`src/rtl/fetch_pkg.sv`:
```
`default_nettype none
// ============================================================================
// Module      : fetch_pkg
// Description : Shared types and constants for the instruction fetch
//               sequencer: FSM state encoding, the NOP substituted for
//               out-of-range fetches, and the instruction width in bytes.
// Revision    : 1.0 - initial release
// ============================================================================
package fetch_pkg;

    typedef enum logic [0:0] {
        FETCH = 1'b0,
        HOLD  = 1'b1
    } fetch_state_e;

    // addi x0, x0, 0
    localparam logic [31:0] NOP_INSTR   = 32'h0000_0013;
    localparam int          INSTR_BYTES = 4;

endpackage : fetch_pkg
`default_nettype wire

```
`src/rtl/word_assembler.sv`:
```
`default_nettype none
// ============================================================================
// Module      : word_assembler
// Description : Four-lane byte register that builds a little-endian 32-bit
//               instruction word one byte at a time. Also accepts a whole
//               word load (used for NOP substitution) and a synchronous clear.
// Ports       : clk, rst_n      - clock, async active-low reset
//               i_clear         - zero all lanes (highest priority)
//               i_load_en       - load i_load_word into all lanes
//               i_wr_en         - write i_wr_byte into lane i_wr_lane
//               o_word          - assembled word {lane3,lane2,lane1,lane0}
// Revision    : 1.0 - initial release
// ============================================================================
module word_assembler
    import fetch_pkg::*;
(
    input  logic        clk,
    input  logic        rst_n,
    input  logic        i_clear,
    input  logic        i_load_en,
    input  logic [31:0] i_load_word,
    input  logic        i_wr_en,
    input  logic [1:0]  i_wr_lane,
    input  logic [7:0]  i_wr_byte,
    output logic [31:0] o_word
);

    logic [INSTR_BYTES*8-1:0] r_word;

    always_ff @(posedge clk or negedge rst_n) begin
        if (!rst_n) begin
            r_word <= '0;
        end else if (i_clear) begin
            r_word <= '0;
        end else if (i_load_en) begin
            r_word <= i_load_word;
        end else if (i_wr_en) begin
            for (int i = 0; i < INSTR_BYTES; i++) begin
                if (i_wr_lane == 2'(i)) begin
                    r_word[i*8 +: 8] <= i_wr_byte;
                end
            end
        end
    end

    assign o_word = r_word;

endmodule : word_assembler
`default_nettype wire

```
`src/rtl/fetch_sequencer.sv`:
```
`default_nettype none
// ============================================================================
// Module      : fetch_sequencer
// Description : Instruction fetch controller for a byte-wide instruction
//               memory. Reads four bytes (one per cycle) at the current PC,
//               assembles them little-endian and presents the word to decode
//               over a valid/ready handshake. Redirects take priority in any
//               state; fetches beyond the populated memory yield a NOP with
//               out_fault set.
// Ports       : clk, rst_n                  - clock, async active-low reset
//               mem_addr / mem_rdata        - byte-addressed memory port
//               redirect_valid/redirect_pc  - branch/jump target load
//               out_valid/out_ready         - handshake to decode
//               out_instr/out_pc/out_fault  - fetched word, its PC, NOP flag
// Revision    : 1.0 - initial release
// ============================================================================
module fetch_sequencer
    import fetch_pkg::*;
#(
    parameter logic [63:0] RESET_PC  = 64'h0,
    parameter int unsigned MEM_BYTES = 81
) (
    input  logic        clk,
    input  logic        rst_n,
    output logic [63:0] mem_addr,
    input  logic [7:0]  mem_rdata,
    input  logic        redirect_valid,
    input  logic [63:0] redirect_pc,
    output logic        out_valid,
    input  logic        out_ready,
    output logic [31:0] out_instr,
    output logic [63:0] out_pc,
    output logic        out_fault
);

    // Highest PC from which a full word still lies inside the memory.
    localparam logic [63:0] c_last_word_pc = 64'(MEM_BYTES) - 64'(INSTR_BYTES);

    fetch_state_e r_state, w_next_state;
    logic [63:0]  r_pc, w_next_pc;
    logic [1:0]   r_byte_idx, w_next_byte_idx;
    logic [63:0]  r_out_pc, w_next_out_pc;
    logic         r_out_fault, w_next_out_fault;

    logic         w_asm_clear;
    logic         w_asm_load;
    logic         w_asm_wr;
    logic         w_out_of_range;

    // Target is always word aligned; the low bits carry no information.
    logic         w_unused_redirect_lsbs;
    assign w_unused_redirect_lsbs = ^redirect_pc[1:0];

    assign w_out_of_range = (r_pc > c_last_word_pc);

    always_ff @(posedge clk or negedge rst_n) begin
        if (!rst_n) begin
            r_state     <= FETCH;
            r_pc        <= RESET_PC;
            r_byte_idx  <= 2'd0;
            r_out_pc    <= RESET_PC;
            r_out_fault <= 1'b0;
        end else begin
            r_state     <= w_next_state;
            r_pc        <= w_next_pc;
            r_byte_idx  <= w_next_byte_idx;
            r_out_pc    <= w_next_out_pc;
            r_out_fault <= w_next_out_fault;
        end
    end

    always_comb begin
        w_next_state     = r_state;
        w_next_pc        = r_pc;
        w_next_byte_idx  = r_byte_idx;
        w_next_out_pc    = r_out_pc;
        w_next_out_fault = r_out_fault;
        w_asm_clear      = 1'b0;
        w_asm_load       = 1'b0;
        w_asm_wr         = 1'b0;

        case (r_state)
            FETCH: begin
                if ((r_byte_idx == 2'd0) && w_out_of_range) begin
                    // Skip the memory entirely and hand out a NOP.
                    w_next_state     = HOLD;
                    w_asm_load       = 1'b1;
                    w_next_out_pc    = r_pc;
                    w_next_out_fault = 1'b1;
                end else begin
                    w_asm_wr        = 1'b1;
                    w_next_byte_idx = 2'(r_byte_idx + 2'd1);
                    if (r_byte_idx == 2'd3) begin
                        w_next_state     = HOLD;
                        w_next_out_pc    = r_pc;
                        w_next_out_fault = 1'b0;
                    end
                end
            end
            HOLD: begin
                if (out_ready) begin
                    w_next_state    = FETCH;
                    w_next_pc       = r_pc + 64'(INSTR_BYTES);
                    w_next_byte_idx = 2'd0;
                end
            end
            default: begin
                w_next_state = FETCH;
            end
        endcase

        // Redirect overrides everything above; a concurrent handshake has
        // already delivered its word, only the PC advance is replaced.
        if (redirect_valid) begin
            w_next_state    = FETCH;
            w_next_pc       = {redirect_pc[63:2], 2'b00};
            w_next_byte_idx = 2'd0;
            w_asm_clear     = 1'b1;
            w_asm_load      = 1'b0;
            w_asm_wr        = 1'b0;
        end
    end

    word_assembler u_word_assembler (
        .clk         (clk),
        .rst_n       (rst_n),
        .i_clear     (w_asm_clear),
        .i_load_en   (w_asm_load),
        .i_load_word (NOP_INSTR),
        .i_wr_en     (w_asm_wr),
        .i_wr_lane   (r_byte_idx),
        .i_wr_byte   (mem_rdata),
        .o_word      (out_instr)
    );

    assign mem_addr  = r_pc + {62'd0, r_byte_idx};
    assign out_valid = (r_state == HOLD);
    assign out_pc    = r_out_pc;
    assign out_fault = r_out_fault;

endmodule : fetch_sequencer
`default_nettype wire
```
`config.mk`:
```
export PLATFORM = ihp-sg13g2
export DESIGN_NAME = fetch_sequencer
export DESIGN_NICKNAME = d
export VERILOG_FILES = /design/src/rtl/fetch_pkg.sv /design/src/rtl/word_assembler.sv /design/src/rtl/fetch_sequencer.sv
export SDC_FILE = /design/constraint.sdc
export NUM_CORES = 1
export LEC_CHECK = 0
export BUFFER_PORTS_ARGS = -buffer_cell sg13g2_buf_1
export CORE_UTILIZATION = 49
export CTS_CLUSTER_DIAMETER = 120
export DETAILED_ROUTE_END_ITERATION = 10
export PLACE_DENSITY = 0.89
export SLEW_MARGIN = 40
export SYNTH_ARGS = -nofsm -noshare
export SYNTH_HDL_FRONTEND = slang
export SYNTH_SLANG_ARGS = --single-unit
```
`constraint.sdc`:
```
create_clock -name clk -period 1.5 [get_ports clk]
set_input_delay 0.075 -clock clk [delete_from_list [all_inputs] [get_ports clk]]
set_output_delay 0.075 -clock clk [all_outputs]
set_load 0.01 [all_outputs]
```
==> run_results.csv <==
group,metric,value,unit
outcome,status,"finished, violations left",
outcome,violations,"max-fanout violations, negative setup slack",
global_routing,grt-ovfl-total,0,
worst_setup_path,rr_startpoint,"r_pc[9]",
hold_path,min-delay-start,"redirect_valid",
power_and_ir_drop,leakagePower,751,nW
cells_and_area,fillers,1174,
hold_path,whs_path_depth,3,
drt,wl_metal2,22400,um
yosys,avgSynthCellArea,17.3,um^2
sta,rsz0062_at_grt,"true",
cells_and_area,final_area,0.0211,mm^2
worst_setup_path,startpoint_type,"register",
global_routing,grt_antenna_before_repair,0,
place,finalWeightedCongestion,0.565,
yosys,postSynthCellCount,869,
hold_path,hold-path-endpoint,"u_word_assembler.o_word[15]",
sta,slew_headroom,0.863,
cells_and_area,final_cell_mix,"368 x buf_1, 146 x dfrbpq_1, 105 x nand2_1",
hold_path,hp-class,"in2reg",
worst_setup_path,worstRegToRegCells,10,
cells_and_area,drive_gt1_frac,0.134,
floorplanning,core,0.0297,mm^2
yosys,ys_seq_area_frac,0.522,
worst_setup_path,criticalPathCategory,"reg2reg",
sta,fmax,625,MHz
power_and_ir_drop,clockPowerShare,0.368,
floorplanning,tap-cell-count,0,
floorplanning,die_h,210,um
place,placed_cell_area,0.0171,mm^2
clocking,clkTransAtPathRegs,30,ps
clocking,cts.sinks,160,
sta,setup_violations,99,
cells_and_area,fin_nets,1363,
sta,min_period_over_period,1.07,
cells_and_area,fin_cells,1285,
floorplanning,ios,238,
global_routing,grt_util_all_layers,0.121,
worst_setup_path,startpoint,"r_pc[9]",
worst_setup_path,crit_required,1740,ps
place,dp.cells,1144,
yosys,synth-seq-cells,160,
worst_setup_path,r2r-end,"r_pc[17]",
drt,vias_per_cell,6.49,
sta,hold_viol,0,
yosys,ys.flop_type,"dfrbpq_1",
floorplanning,start_util,0.505,
power_and_ir_drop,comb_power_share,0.122,
power_and_ir_drop,pwr-share-seq,0.510,
clocking,cts_max_path_buffers,3,
yosys,yosysWarnings,1,
clocking,ctsHtreeMaxLevel,5,
drt,first_iter_violations,746,
sta,finalWorstSetupSlack,-99.8,ps
place,io_buffer_count,233,
cells_and_area,final_common_cell,"buf_1",
sta,min_period,1600,ps
place,dp_hpwl,29500,um
drt,wl,43000,um
drt,routed-wl-metal3,17200,um
global_routing,grt_max_degree,17,
power_and_ir_drop,switching_share,0.193,
yosys,netlist_area,0.0150,mm^2
clocking,cts_buffers,49,
sta,drv_fanout,1,
sta,drv_slew,0,
global_routing,grt_pass1_vias,7978,
cells_and_area,area_delta_synth_final,40.7,%
floorplanning,num_rows,45,
worst_setup_path,cp.arrival,1840,ps
drt,wl_metal4,3430,um
floorplanning,die_area,0.0441,mm^2
clocking,cts_root_buf,"buf_8",
drt,ant_nets,0,
drt,dr.pass1.iters,4,
power_and_ir_drop,p_per_area,595,mW/mm^2
worst_setup_path,cp-end-kind,"register",
drt,wl_per_cell,33.5,um
worst_setup_path,r2r_slack,-100,ps
drt,drc,0,
drt,num_vias,8335,
power_and_ir_drop,switchingPower,2.42,mW
yosys,netlist-cell-type-count,31,
floorplanning,die_w,210,um
worst_setup_path,critPathMaxFanout,5,
sta,worstMarginPinSlew,344,ps
sta,fin_skew,10.2,ps
global_routing,grt_first_pass_wirelength,61000,um
job,cap_violations,0,
clocking,clk_latency,370,ps
clocking,tritoncts,"done",
power_and_ir_drop,irDropWorstVdd,0.00899,V
power_and_ir_drop,intPower,10.1,mW
cells_and_area,num_antenna_cells,0,
==> metrics by stage <==
step | power (mW) | TNS [ps] | util | hold WS (ps) | setup WS (ps)
floorplan | 7.04 | 0 | - | 166 | 6.95
global placement | 7.58 | -5030 | 0.577 | 238 | -107
detailed placement | 7.63 | -7770 | 0.577 | 239 | -144
CTS | 12.4 | -957 | 0.681 | 68.4 | -47.7
global route | 12.9 | -12930 | 0.710 | 103 | -169
finish | 12.6 | -4480 | 0.710 | 103 | -99.8
==> layout make-up <==
cell class	instances	area, um^2	share of cell area
Inverter	21	114	0.00542
Sequential cell	160	7860	0.373
Multi-Input combinational cell	534	6050	0.287
Timing Repair Buffer	519	5560	0.263
Tie cell	2	14.5	0.000688
Clock buffer	49	1500	0.0713
==> synth_stat cells (2+ instances only) <==
| master | number | area share |
|---|---|---|
| nor2_1 | 18 | 0.0087 |
| nor3_1 | 10 | 0.0060 |
| nor2b_1 | 22 | 0.013 |
| a221oi_1 | 4 | 0.0039 |
| inv_1 | 21 | 0.0076 |
| nand2b_1 | 17 | 0.010 |
| or4_1 | 25 | 0.024 |
| nand3b_1 | 9 | 0.0076 |
| and2_1 | 3 | 0.0018 |
| mux2_1 | 63 | 0.076 |
| dfrbpq_1 | 160 | 0.52 |
| o21ai_1 | 89 | 0.054 |
| nand2_1 | 105 | 0.051 |
| or3_1 | 3 | 0.0025 |
| nand4_1 | 30 | 0.022 |
| xor2_1 | 16 | 0.015 |
| and4_1 | 8 | 0.0077 |
| buf_8 | 5 | 0.0079 |
| buf_2 | 16 | 0.0097 |
| nand3_1 | 44 | 0.027 |
| a21oi_2 | 2 | 0.0019 |
| xnor2_1 | 22 | 0.021 |
| buf_1 | 130 | 0.063 |
| a21oi_1 | 10 | 0.0060 |
| nor4_1 | 29 | 0.021 |
| and3_1 | 3 | 0.0025 |
==> metal layers <==
metal / share of wire / GRT usage
Metal5: 0.00035 / 0
Metal4: 0.080 / 0.00780
Metal3: 0.40 / 0.171
Metal2: 0.52 / 0.322
==> worst max-delay path by stage <==
stage / slack (ps) / to
6_report: -100 / r_pc[17]
4_1_cts: -50 / out_pc[57]
3_5_place_dp: -140 / u_word_assembler.o_word[26]
2_1_floorplan: 7 / r_pc[56]
3_3_place_gp: -110 / u_word_assembler.o_word[28]
5_1_grt: -170 / out_pc[63]
==> power groups by stage <==
stage               clock (mW)  combinational (mW)  sequential, mW
global route              4.83                1.64            6.44
global placement             0                1.19            6.39
CTS                       4.59                1.41            6.38
floorplan                    0               0.618            6.42
finish                    4.62                1.53            6.41
detailed placement           0                1.23            6.41
==> repair_timing <==
| item | in CTS | in global routing |
|---|---|---|
| resized for setup | 37 | 99 |
| hold buffers | 72 | 0 |
| endpoints found under the hold margin | 95 | 0 |
| pin swaps | 12 | 94 |
| setup buffers | 7 | 14 |
| endpoints found under the setup margin | 111 | 142 |
| gates cloned | 0 | 0 |
==> sequential cells by signal, indices dropped and copies added, names as in the netlist <==
register                 count
out_fault                    1
r_byte_idx                   2
r_pc                        62
out_valid                    1
u_word_assembler.o_word     32
out_pc                      62
==> kinds of logic (layout without fill, tap and decap cells) <==
family,count (synthesis),after routing,share of synthesized area
simple gates,326,326,0.205
flops,160,160,0.522
mux,63,63,0.0762
xor+xnor,38,38,0.0368
buf+inv,174,589,0.0920
other cells,1,2,0.000484
compound gates,107,107,0.0672
==> critical path, stage by stage, from the launching register on <==
cell	delay, ps
dfrbpq_2	200
buf_2	90
buf_8	80
buf_8	70
and4_1	210
buf_2	110
and4_2	210
buf_1	100
nand3_1	140
xor2_1	140
o21ai_1	110
Power figures use the tool's default switching activity.
